**src/rtl/addsub_stage.sv**
```systemverilog
// Two-stage add/subtract sequencer around an external combinational adder.
// Define ADDSUB_SKID_EN to replace the single output register with a 2-entry FIFO.
module addsub_stage #(
  parameter int WIDTH = 32
) (
  input  logic             clk,
  input  logic             rst_n,
  input  logic             in_valid,
  output logic             in_ready,
  input  logic [1:0]       in_op,
  input  logic [WIDTH-1:0] in_a,
  input  logic [WIDTH-1:0] in_b,
  input  logic             clr_carry,
  output logic [WIDTH-1:0] add_x,
  output logic [WIDTH-1:0] add_y,
  output logic             add_cin,
  input  logic [WIDTH-1:0] add_s,
  input  logic             add_cout,
  output logic             out_valid,
  input  logic             out_ready,
  output logic [WIDTH-1:0] out_result,
  output logic             out_c,
  output logic             out_v,
  output logic             out_z,
  output logic             out_n,
  output logic             carry_q
);

  localparam int MSB = WIDTH - 1;
  localparam int PW  = WIDTH + 4;

  typedef enum logic [1:0] {
    OP_ADD = 2'b00,
    OP_SUB = 2'b01,
    OP_ADC = 2'b10,
    OP_SBC = 2'b11
  } op_e;

  op_e              op_q, op_d;
  logic [WIDTH-1:0] a_q, a_d;
  logic [WIDTH-1:0] b_q, b_d;
  logic             s1_valid_q, s1_valid_d;
  logic             carry_d;

  logic             space;
  logic             s1_adv;
  logic             accept;
  logic             res_v;
  logic             res_z;
  logic [PW-1:0]    res_pack;

  // bit 0 of the op selects subtract, bit 1 selects carry-chained forms
  always_comb begin
    add_x   = a_q;
    add_y   = op_q[0] ? ~b_q : b_q;
    add_cin = 1'b0;
    case (op_q)
      OP_ADD:  add_cin = 1'b0;
      OP_SUB:  add_cin = 1'b1;
      OP_ADC:  add_cin = carry_q;
      OP_SBC:  add_cin = carry_q;
      default: add_cin = 1'b0;
    endcase
  end

  always_comb begin
    res_z    = (add_s == '0);
    res_v    = (add_x[MSB] == add_y[MSB]) && (add_s[MSB] != add_x[MSB]);
    res_pack = {add_cout, res_v, res_z, add_s[MSB], add_s};
  end

  assign s1_adv   = s1_valid_q && space;
  assign in_ready = !s1_valid_q || s1_adv;
  assign accept   = in_valid && in_ready;

  always_comb begin
    op_d       = op_q;
    a_d        = a_q;
    b_d        = b_q;
    s1_valid_d = s1_valid_q;
    carry_d    = carry_q;
    if (accept) begin
      op_d       = op_e'(in_op);
      a_d        = in_a;
      b_d        = in_b;
      s1_valid_d = 1'b1;
    end else if (s1_adv) begin
      s1_valid_d = 1'b0;
    end
    // clear has priority so software can break a chain on the same cycle
    if (clr_carry) begin
      carry_d = 1'b0;
    end else if (s1_adv) begin
      carry_d = add_cout;
    end
  end

  always_ff @(posedge clk or negedge rst_n) begin
    if (!rst_n) begin
      op_q       <= OP_ADD;
      a_q        <= '0;
      b_q        <= '0;
      s1_valid_q <= 1'b0;
      carry_q    <= 1'b0;
    end else begin
      op_q       <= op_d;
      a_q        <= a_d;
      b_q        <= b_d;
      s1_valid_q <= s1_valid_d;
      carry_q    <= carry_d;
    end
  end

`ifdef ADDSUB_SKID_EN
  logic [1:0]    count_q, count_d;
  logic [PW-1:0] ent0_q, ent0_d;
  logic [PW-1:0] ent1_q, ent1_d;
  logic          pop;

  // registered count only, so in_ready never depends on out_ready
  assign space     = (count_q < 2'd2);
  assign out_valid = (count_q != 2'd0);
  assign pop       = out_valid && out_ready;

  always_comb begin
    count_d = count_q;
    ent0_d  = ent0_q;
    ent1_d  = ent1_q;
    case ({s1_adv, pop})
      2'b10: begin
        if (count_q == 2'd0) ent0_d = res_pack;
        else                 ent1_d = res_pack;
        count_d = count_q + 2'd1;
      end
      2'b01: begin
        ent0_d  = ent1_q;
        count_d = count_q - 2'd1;
      end
      2'b11: begin
        if (count_q == 2'd1) begin
          ent0_d = res_pack;
        end else begin
          ent0_d = ent1_q;
          ent1_d = res_pack;
        end
      end
      default: ;
    endcase
  end

  always_ff @(posedge clk or negedge rst_n) begin
    if (!rst_n) begin
      count_q <= 2'd0;
      ent0_q  <= '0;
      ent1_q  <= '0;
    end else begin
      count_q <= count_d;
      ent0_q  <= ent0_d;
      ent1_q  <= ent1_d;
    end
  end

  assign {out_c, out_v, out_z, out_n, out_result} = ent0_q;
`else
  logic          out_valid_q, out_valid_d;
  logic [PW-1:0] out_q, out_d;

  assign space = !out_valid_q || out_ready;

  always_comb begin
    out_valid_d = out_valid_q;
    out_d       = out_q;
    if (s1_adv) begin
      out_valid_d = 1'b1;
      out_d       = res_pack;
    end else if (out_ready) begin
      out_valid_d = 1'b0;
    end
  end

  always_ff @(posedge clk or negedge rst_n) begin
    if (!rst_n) begin
      out_valid_q <= 1'b0;
      out_q       <= '0;
    end else begin
      out_valid_q <= out_valid_d;
      out_q       <= out_d;
    end
  end

  assign out_valid = out_valid_q;
  assign {out_c, out_v, out_z, out_n, out_result} = out_q;
`endif

endmodule

```
**config.mk**
```make
export PLATFORM = asap7
export DESIGN_NAME = addsub_stage
export DESIGN_NICKNAME = d
export VERILOG_FILES = /design/src/rtl/addsub_stage.sv
export SDC_FILE = /design/constraint.sdc
export NUM_CORES = 1
export LEC_CHECK = 0
export BUFFER_PORTS_ARGS = -buffer_cell BUFx2_ASAP7_75t_R
export CAP_MARGIN = 20
export CORE_ASPECT_RATIO = 0.7
export CORE_UTILIZATION = 51
export CORNER = BC
export DETAILED_ROUTE_END_ITERATION = 10
export GPL_TIMING_DRIVEN = 1
export PLACE_DENSITY_LB_ADDON = 0.15
export SLEW_MARGIN = 20
export SYNTH_ARGS = -nofsm -noshare
export SYNTH_HDL_FRONTEND = slang
export SYNTH_SLANG_ARGS = --single-unit
export TNS_END_PERCENT = 100
```
**constraint.sdc**
```tcl
# times in ps, capacitances in fF
create_clock -name clk -period 220 [get_ports clk]
set_input_delay 44 -clock clk [delete_from_list [all_inputs] [get_ports clk]]
set_output_delay 44 -clock clk [all_outputs]
set_load 0.5 [all_outputs]
```
### Yosys cells after proc, flatten, opt, wreduce, memory -nomap -nowiden

Index checks and enable logic that the tools add are counted.
Widths: inputs -> output; s select.

| operators by class | value |
|---|---|
| add/sub/neg operators | 0 |
| multiply operators | 0 |
| div/mod/pow operators | 0 |
| magnitude comparators | 0 |
| equal/unequal tests | 5 |
| shift-type cells | 0 |
| multiplexer cells | 8 |
| bitwise gates (word level) | 1 |
| reduce and logical (&&, ||, !) cells | 13 |

Operator list:

| kind | number |
|---|---|
| $logic_not 32->1 | 1 |
| $mux 32 | 1 |
| $not 32->32 | 1 |
| $mux 1 | 6 |
| $reduce_bool 2->1 | 3 |
| $eq 2x2->1 const B | 2 |
| $logic_and 1x1->1 | 3 |
| $pmux 1 s3 | 1 |
| $eq 2x1->1 const B | 1 |
| $logic_not 1->1 | 2 |
| $logic_not 2->1 | 1 |
| $logic_or 1x1->1 | 2 |
| $reduce_or 2->1 | 1 |
| $eq 1x1->1 | 1 |
| $ne 1x1->1 | 1 |

| storage, ports and cells | value |
|---|---|
| bits in registers | 105 |
| latch bits | 0 |
| RAM bits | 0 |
| ROM bits | 0 |
| output and inout port bits | 104 |
| memories | 0 |

### Depth between registers and ports, before layout

Gate-level depths: netlist of run 1.

| depth | value |
|---|---|
| depth in word-level cells | 6 |
| mapped depth | 7 |
| gate-level depth less buffers | 4 |

### Least setup slack after synthesis of run 1

No wires, ideal clock.

| timing | value |
|---|---|
| kind | register to register |
| from | register out_valid_q, in the netlist out_valid |
| to | register b_q[23] |
| library setup time | 14.6 ps |
| arrival | 155.1 ps |
| path slack | 50.2 ps |
| cell stages (with the launch flop) | 8 |
| path through | DFFASRHQNx1 OR3x1 BUFx3 AND2x4 BUFx12f BUFx12f NOR2x1 AO21x2 |

| on the way | value |
|---|---|
| longest elaborated chain between the ends | 5 |

RTL lines:

| item | RTL line | source |
|---|---|---|
| from (decl) | 165 | `logic out_valid_q, out_valid_d;` |
| from (signal assigned) | 186 | `out_valid_q <= out_valid_d;` |
| $logic_not 1->1 | 168 | `assign space = !out_valid_q \|\| out_ready;` |
| $logic_or 1x1->1 | 168 |  |
| $logic_and 1x1->1 | 72 | `assign s1_adv = s1_valid_q && space;` |
| $logic_or 1x1->1 | 73 | `assign in_ready = !s1_valid_q \|\| s1_adv;` |
| named net in_ready | 9 | `output logic in_ready,` |
| $logic_and 1x1->1 | 74 | `assign accept = in_valid && in_ready;` |
| to (signal assigned) | 102 | `b_q <= '0;` |
| to (signal assigned) | 108 | `b_q <= b_d;` |
| to (decl) | 41 | `logic [WIDTH-1:0] b_q, b_d;` |

The timed path passes the listed nets, and every way through them passes these cells.
A chain may end at the register's enable or synchronous reset.

### Final worst setup path of run 1

| timing | value |
|---|---|
| from | register op_q[0] |
| to | output port add_y[10] |

| on the way | value |
|---|---|
| longest elaborated chain between the ends | 1 |

RTL lines:

| item | RTL line | source |
|---|---|---|
| from (decl) | 39 | `op_e op_q, op_d;` |
| from (signal assigned) | 106 | `op_q <= op_d;` |
| $mux 32 | 55 | `add_y = op_q[0] ? ~b_q : b_q;` |
| to (decl) | 15 | `output logic [WIDTH-1:0] add_y,` |

No other way between the ends.

==> results of run 1 <==
## logic make-up after synthesis
group,Yosys count
AOI/OAI and AO/OA,105
xor gates and xnor gates,32
buffers and inverters,98
DFF,104
other,1
and+or+nand+nor,118
## synthesized netlist by cell type (all sizes together), types with 2 or more instances
cell       number  area share, %
OR4             4           0.58
AND2           33            4.1
NOR2           70            8.6
AO21           98             12
BUF            27            4.3
INV            71            4.4
OA21            2           0.29
OR5             5           0.82
XOR2           32            7.2
OAI21           3           0.49
NAND2           4           0.49
DFFASRHQN     104             56
## power breakdown
part,internal (W),switching (W),total (W)
Sequential,0.000701,0.0000695,0.000771
Clock,0.000128,0.000236,0.000364
Combinational,0.000369,0.000247,0.000616
## sequential cells by signal, summed over array words and instances (netlist names)
name        count
add_x          32
b_q            32
carry_q         1
op_q            2
out_q          35
out_valid       1
s1_valid_q      1
## per-layer routing
metal	up-vias	GRT usage, %
M1	1933	-
M6	0	0
M3	377	18.00
M4	122	4.704
M7	-	0
M5	0	4.041
M2	2734	22.10
## cell usage in the layout (no fill, tap or decap)
master / n
OR2x2: 1
BUFx2: 211
OAI21x1: 3
AO221x1: 1
TIEHIx1: 104
AND2x2: 32
BUFx4: 9
AND2x4: 1
DFFASRHQNx1: 104
BUFx6f: 9
OA21x2: 2
OR4x1: 4
INVx1: 71
NAND2x1: 4
AO21x2: 20
NOR2x1: 70
OR3x1: 1
AOI21x1: 1
INVx4: 3
OR5x1: 5
INVx5: 1
XOR2x2: 32
BUFx10: 1
AO21x1: 78
BUFx3: 9
## worst max-delay path, cell delays in order, from the launching register on
cell	delay (ps)
DFFASRHQNx1	45
BUFx3	19
BUFx6f	20
XOR2x2	27
BUFx2	12
## path summary, 6_finish.rpt
check,to,slack [ps],cells past startpoint
worst max-delay path,add_y[10],2,4
worst max register to register,b_q[21]$_DFFE_PN0P_,23,5
worst min register to register,out_q[33]$_DFFE_PN0P_,39,1
min in group clk,add_x[9]$_DFFE_PN0P_,4,2
worst min-delay path,out_q[4]$_DFFE_PN0P_,3,1
max in group asynchronous,b_q[13]$_DFFE_PN0P_,156,2
## layout make-up
type | count | area (sq um) | area share [%]
Sequential cell | 104 | 39.42 | 42.14
Multi-Input combinational cell | 255 | 25.40 | 27.15
Timing Repair Buffer | 227 | 17.47 | 18.67
Tie cell | 104 | 4.549 | 4.863
Inverter | 71 | 3.106 | 3.320
Tap cell | 72 | 2.100 | 2.244
Clock buffer | 12 | 1.137 | 1.216
Clock inverter | 4 | 0.3645 | 0.3897
## through the flow
stage	cell area (sq um)	setup TNS, ps	hold slack (ps)	utilization [%]	std cells
floorplan	75.50	0	27.10	-	561
global placement	91.27	0	38.02	66.88	826
detailed placement	91.27	0	39.22	66.88	826
CTS	93.06	0	2.431	68.19	845
global route	93.55	-68.87	1.666	68.55	849
finish	93.55	0	3.291	68.55	849
## timing repair
action / CTS / global route
pin swaps: 0 / 1
endpoints found under the setup margin: 31 / 31
setup buffers: 1 / 2
hold endpoints to repair: 2 / 0
resized for setup: 2 / 6
gates cloned: 0 / 2
hold buffers: 2 / 0
==> impl_metrics.csv, run 1 <==
group,metric,value,unit
layout,drive_above_1_share,42.60,%
floorplanning,die_area,191.1,sq um
drt,ant_nets,0,
drt,drt_iter0_markers,92,
sta,slew_viol_final,0,
clocking,cts_tree,"built",
logic_synthesis,synthArstFlopShare,100.0,%
floorplanning,rows,36,
clocking,clockBufferDepth,2,
clocking,root_buffer,"BUFx4",
sta,fin_ws,2.281,ps
layout,num_antenna_cells,0,
logic_synthesis,synth_cell_types,23,
worst_setup_path,worstSetupPathType,"flop to primary output",
global_routing,grt_pass1_vias,5099,
placement,gp_congestion,0.5636,
floorplanning,die_x,16.10,microns
clocking,htreeDepth,3,
sta,setup_violations,0,
floorplanning,die_h,11.87,microns
global_routing,grt.total_usage,9.833,%
worst_setup_path,reg2reg_from,"out_valid$_DFFE_PN0P_",
run_status,status,"finished, final reports clean",
worst_setup_path,startpoint,"op_q[0]$_DFFE_PN0P_",
pwr,total_power,0.001751,W
logic_synthesis,synth_comb_area_leader,"simple AND/OR/NAND/NOR gates",
floorplanning,start_util,52.02,%
pwr,ir_worst_vdd,0.004419,V
layout,syn2layout_area_growth,31.77,%
worst_setup_path,worstPathArrival,174,ps
placement,dp_hpwl,1194,microns
global_routing,gr-total-overflow,0,
logic_synthesis,synth_ff_type,"DFFASRHQNx1",
placement,portBuffers,207,
logic_synthesis,synth_cells,458,
floorplanning,ioPinCount,208,
logic_synthesis,yosys.area_share.simple,14.91,%
min_path,worstHoldPathType,"input pin to async pin",
sta,period_needed,217.7,ps
layout,nets,876,
sta,fin_crit_sh,98.96,%
drt,viasPerCell,6.085,
clocking,clock_latency,48,ps
logic_synthesis,synth_fa_ha_area_share,0,%
sta,grt_setup_unrepaired,"yes",
logic_synthesis,avgSynthCellArea,0.1550,sq um
drt,dr.pass1.iters,3,
layout,nFillCells,752,
logic_synthesis,synthXorXnorAreaFrac,7.229,%
sta,finalHoldViolCount,0,
run,maxCapViolations,0,
drt,wl_m3,663,microns
pwr,p_per_area,18720,nW/um^2
placement,place_ws,29.22,ps
logic_synthesis,yosys_register_bits,104,
worst_setup_path,critPathMaxFanout,16,
drt,wirelength,1536,microns
worst_setup_path,required,176,ps
logic_synthesis,yosysWarningCount,1,
global_routing,grt_start_max_net_pins,44,
sta,slew_headroom,75.90,%
clocking,worst_setup_hold_path_clk_slew,22,ps
logic_synthesis,ys_seq_area_share,55.54,%
global_routing,grt_pass1_wl,2394,microns
clocking,cts.sinks,104,
sta,max_freq,4593,MHz
worst_setup_path,worst_setup_path_start_kind,"flop",
logic_synthesis,synth_compound_area_share,13.64,%
drt,wl_m4,199,microns
sta,worstMarginPinSlew,77.13,ps
worst_setup_path,end_kind,"primary output",
logic_synthesis,netlist_area,70.99,sq um
clocking,cts_buffers,9,
drt,top_layer,"M5",
drt,vias,5166,
drt,drc,0,
drt,m2_length,566,microns
pwr,total_leakage_power,43.04,nW
sta,skew,2.640,ps
floorplanning,core,136.5,sq um
drt,wl_per_cell,1.809,microns
No activity file was read; power rests on OpenSTA's default activity.
==> run 2, diff against run 1 <==
--- a/config.mk
+++ b/config.mk
@@ -10,4 +10,5 @@
 export CORE_ASPECT_RATIO = 0.7
-export CORE_UTILIZATION = 51
+export CORE_UTILIZATION = 53
 export CORNER = BC
+export CTS_BUF_LIST = BUFx2_ASAP7_75t_R BUFx4_ASAP7_75t_R BUFx8_ASAP7_75t_R
 export DETAILED_ROUTE_END_ITERATION = 10
==> constraint.sdc (replaced) <==
# times in ps, capacitances in fF
create_clock -name clk -period 265 [get_ports clk]
set_input_delay 53 -clock clk [delete_from_list [all_inputs] [get_ports clk]]
set_output_delay 53 -clock clk [all_outputs]
set_load 10 [all_outputs]
==> impl_metrics.csv, run 2 (same netlist as run 1, synthesis figures left out) <==
group,metric,value,unit
floorplanning,ioPinCount,208,
sta,skew,3.183,ps
sta,grt_setup_unrepaired,"no",
worst_setup_path,required,212,ps
global_routing,grt_pass1_vias,4980,
worst_setup_path,worstSetupPathType,"flop to primary output",
worst_setup_path,worstPathArrival,194,ps
sta,finalHoldViolCount,0,
global_routing,grt_start_max_net_pins,41,
global_routing,grt_pass1_wl,2388,microns
global_routing,grt.total_usage,10.05,%
placement,portBuffers,207,
worst_setup_path,path_cells,"BUFx3, XOR2x2, BUFx2",
worst_setup_path,crit_slowest_cell,"DFFASRHQNx1",
layout,nets,866,
clocking,root_buffer,"BUFx4",
worst_setup_path,path_buf_inv,2,
worst_setup_path,startpoint,"op_q[0]$_DFFE_PN0P_",
clocking,cts.sinks,104,
placement,dp_hpwl,1180,microns
layout,drive_above_1_share,41.85,%
clocking,clock_latency,50,ps
clocking,cts_buffers,9,
floorplanning,start_util,54.55,%
pwr,pwr-share-seq,34.5,%
layout,final_common_cell,"BUFx2",
sta,max_freq,4053,MHz
placement,dpl.cell_count,821,
drt,vias,5159,
run_status,status,"finished, final reports clean",
drt,viasPerCell,6.164,
layout,largest_register,"out_q",
layout,num_antenna_cells,0,
sta,tns,0,ps
pwr,total_power,0.001860,W
sta,hold_ws,6.549,ps
drt,wl_per_cell,1.811,microns
worst_setup_path,cp_slowest_stage_delay,45,ps
drt,wirelength,1516,microns
clocking,clockBufferDepth,2,
worst_setup_path,critPathMaxFanout,20,
clocking,worst_setup_hold_path_clk_slew,21,ps
clocking,cts_hold_buf,0,
placement,gp_congestion,0.5707,
layout,layout_common_cells,"BUFx2 (207), DFFASRHQNx1 (104), TIEHIx1 (104)",
pwr,total_leakage_power,42.11,nW
pwr,p_sw_share,46.32,%
worst_setup_path,end_kind,"primary output",
clocking,cts_resized,0,
layout,nFillCells,693,
worst_setup_path,worst_setup_path_start_kind,"flop",
drt,drt_iter0_markers,143,
floorplanning,die_h,11.68,microns
layout,final_cells,837,
clocking,cts_tree,"built",
sta,worstMarginPinSlew,121.6,ps
floorplanning,die_x,15.83,microns
worst_setup_path,reg2reg_from,"out_valid$_DFFE_PN0P_",
pwr,p_per_area,20130,nW/um^2
layout,syn2layout_area_growth,30.17,%
floorplanning,rows,35,
pwr,combPwrFrac,48.7,%
run,maxCapViolations,0,
drt,ant_nets,0,
sta,slew_viol_final,0,
sta,slew_headroom,62.01,%
sta,fin_crit_sh,93.10,%
floorplanning,core,130.1,sq um
drt,dr.pass1.iters,3,
min_path,worstHoldPathType,"input pin to flop",
sta,period_needed,246.7,ps
clocking,cts_setup_buffers,0,
clocking,htreeDepth,3,
floorplanning,die_area,184.9,sq um
min_path,hold_start,"clr_carry",
global_routing,gr-total-overflow,0,
layout,utilization,71.01,%
layout,largest_register_ffs,35,
pwr,power.clock.fraction,16.9,%
pwr,ir_worst_vdd,0.005280,V
worst_setup_path,crit_family,"buffers and inverters",
sta,setup_violations,0,
pwr,p_switching,0.0008615,W
drt,drc,0,
pwr,p_int,0.0009985,W
## run 2: worst paths after layout
path | end | slack (ps) | cells after the start
worst min register to register | out_q[33]$_DFFE_PN0P_ | 40 | 1
worst max-delay path | add_y[31] | 18 | 3
worst min-delay path | carry_q$_DFFE_PN0P_ | 7 | 2
worst max register to register | add_x[10]$_DFFE_PN0P_ | 54 | 5
max in group asynchronous | b_q[25]$_DFFE_PN0P_ | 169 | 2
min in group asynchronous | out_q[21]$_DFFE_PN0P_ | 12 | 1
## run 2: worst reg2reg max path: stages (launching register included)
cell and delay (ps):
DFFASRHQNx1 56, OR3x1 34, AND2x4 35, BUFx6f 42
NOR2x1 19, AO21x1 13
## run 2: area by class of cell
type	count	area, sq um	area share, %
Sequential cell	104	39.42	42.66
Multi-Input combinational cell	255	25.40	27.49
Timing Repair Buffer	217	16.32	17.66
Tie cell	104	4.549	4.923
Inverter	71	3.106	3.361
Tap cell	70	2.041	2.209
Clock buffer	10	1.094	1.183
Clock inverter	6	0.4811	0.5207
## run 2: power groups by stage
stage / clock (W) / sequential (W) / combinational, W
3_3_place_gp: 0 / 0.000654 / 0.000902
3_5_place_dp: 0 / 0.000654 / 0.000908
4_1_cts: 0.000317 / 0.000641 / 0.000910
2_1_floorplan: 0 / 0.000647 / 0.000719
6_report: 0.000313 / 0.000641 / 0.000906
5_1_grt: 0.000334 / 0.000646 / 0.000932
## run 2: stage by stage
step	setup WS (ps)	cell area [sq um]
6_report	18.29	92.41
3_5_place_dp	46.22	90.83
2_1_floorplan	82.35	75.50
4_1_cts	16.08	92.41
3_3_place_gp	52.02	90.83
5_1_grt	10.72	92.41
## run 2: metal layers
metal	GRT usage (%)	wire length [microns]	up-vias
M2	23.50	535	2696
M4	4.645	216	128
M6	0	0	0
M7	0	0	-
M5	4.060	108	0
M3	17.91	656	422
M1	-	-	1913
==> run 3, diff against run 2 <==
- CORE_ASPECT_RATIO: 0.7 -> 0.5
- REMOVE_ABC_BUFFERS: default -> 1
- clock period: 265 -> 310 ps (I/O delays scaled with it)
==> impl_metrics.csv, run 3 (same netlist as run 1, synthesis figures left out) <==
group,metric,value,unit
drt,wirelength,1472,microns
sta,period_needed,257.1,ps
floorplanning,ioPinCount,208,
drt,wl_m3,657,microns
global_routing,grt.total_usage,9.724,%
floorplanning,die_area,187.1,sq um
drt,viasPerCell,6.129,
layout,largest_register,"out_q",
floorplanning,die_x,18.37,microns
run_status,status,"finished, final reports clean",
floorplanning,start_util,53.74,%
sta,grt_setup_unrepaired,"no",
min_path,worstHoldPathType,"input pin to flop",
layout,layout_common_cells,"BUFx2 (210), DFFASRHQNx1 (104), TIEHIx1 (104)",
clocking,root_buffer,"BUFx4",
sta,worstMarginPinSlew,118.8,ps
global_routing,grt_start_max_net_pins,50,
worst_setup_path,startpoint,"op_q[0]$_DFFE_PN0P_",
placement,dp_hpwl,1147,microns
clocking,cts_buffers,9,
floorplanning,rows,30,
global_routing,grt_pass1_wl,2319,microns
clocking,htreeDepth,3,
worst_setup_path,reg2reg_to,"add_x[15]$_DFFE_PN0P_",
clocking,clockBufferDepth,2,
worst_setup_path,critPathMaxFanout,24,
layout,syn2layout_area_growth,29.62,%
worst_setup_path,worstPathArrival,195,ps
pwr,ir_worst_vdd,0.007461,V
drt,wl_per_cell,1.778,microns
drt,dr.pass1.iters,3,
sta,slew_viol_final,0,
sta,fin_ws,52.86,ps
worst_setup_path,worst_setup_path_start_kind,"flop",
sta,setup_violations,0,
sta,max_freq,3889,MHz
layout,drive_above_1_share,41.93,%
layout,nets,867,
drt,vias,5075,
worst_setup_path,r2r_cells,5,
drt,ant_nets,0,
drt,m2_length,500,microns
drt,wl_m4,210,microns
clocking,clock_latency,49,ps
sta,slew_headroom,62.89,%
placement,portBuffers,207,
clocking,cts.sinks,104,
worst_setup_path,required,248,ps
clocking,worst_setup_hold_path_clk_slew,23,ps
placement,gp_congestion,0.5508,
floorplanning,die_h,10.18,microns
min_path,min_to,"carry_q$_DFFE_PN0P_",
worst_setup_path,end_kind,"primary output",
min_path,hold_start,"clr_carry",
sta,fin_crit_sh,82.95,%
worst_setup_path,rrSetupSlack,90,ps
layout,num_antenna_cells,0,
layout,largest_register_ffs,35,
worst_setup_path,worstSetupPathType,"flop to primary output",
global_routing,gr-total-overflow,0,
clocking,cts_hold_buf,0,
drt,drt_iter0_markers,137,
floorplanning,core,132.1,sq um
global_routing,grt_pass1_vias,4808,
run,maxCapViolations,0,
sta,tns,0,ps
sta,finalHoldViolCount,0,
sta,skew,3.358,ps
clocking,cts_resized,0,
placement,place_ws,77.03,ps
pwr,p_per_area,17210,nW/um^2
worst_setup_path,reg2reg_from,"out_valid$_DFFE_PN0P_",
drt,drc,0,
pwr,total_leakage_power,41.96,nW
layout,final_common_cell,"BUFx2",
min_path,hold-path-cell-count,2,
clocking,cts_setup_buffers,0,
pwr,total_power,0.001584,W
clocking,cts_tree,"built",
## run 3: metrics by stage
step	util [%]	cell area (sq um)	hold WS, ps	instances
4_1_cts	69.66	92.01	13.43	828
2_1_floorplan	-	72.48	36.90	534
3_3_place_gp	68.52	90.51	37.95	812
6_report	69.66	92.01	15.13	828
3_5_place_dp	68.52	90.51	38.56	812
5_1_grt	69.66	92.01	12.60	828
## run 3: layout make-up
cell class | count | area (sq um)
Fill cell | 728 | 40.08
Sequential cell | 104 | 39.42
Multi-Input combinational cell | 255 | 25.40
Timing Repair Buffer | 218 | 16.29
Tie cell | 104 | 4.549
Inverter | 71 | 3.106
Tap cell | 60 | 1.750
Clock buffer | 12 | 1.137
Clock inverter | 4 | 0.3645
## run 3: report_power, final
part | internal, W | total (W) | switching, W
registers | 0.000498 | 0.000546 | 0.0000485
clock network | 0.0000915 | 0.000263 | 0.000172
logic | 0.000260 | 0.000774 | 0.000514
## run 3: critical path, cell delays in order, from the launching register on
cell and delay [ps]:
DFFASRHQNx1 45, BUFx3 36, XOR2x2 33, BUFx2 25
## run 3: worst max path at each step
stage	to	slack (ps)	depth (start not counted)
after floorplan	add_y[31]	57	1
after global placement	b_q[10]$_DFFE_PN0P_	80	6
after detailed placement	add_x[31]$_DFFE_PN0P_	77	6
after CTS	add_y[14]	53	3
after global routing	add_y[17]	45	3
final	add_y[17]	53	3
## run 3: routing by layer
layer | vias to the layer above | global-route usage (%) | share of wire [%]
M7 | - | 0 | 0
M2 | 2625 | 20.82 | 34
M3 | 407 | 18.16 | 45
M1 | 1915 | - | -
M4 | 128 | 5.277 | 14
M6 | 0 | 0 | 0
M5 | 0 | 3.957 | 7.1
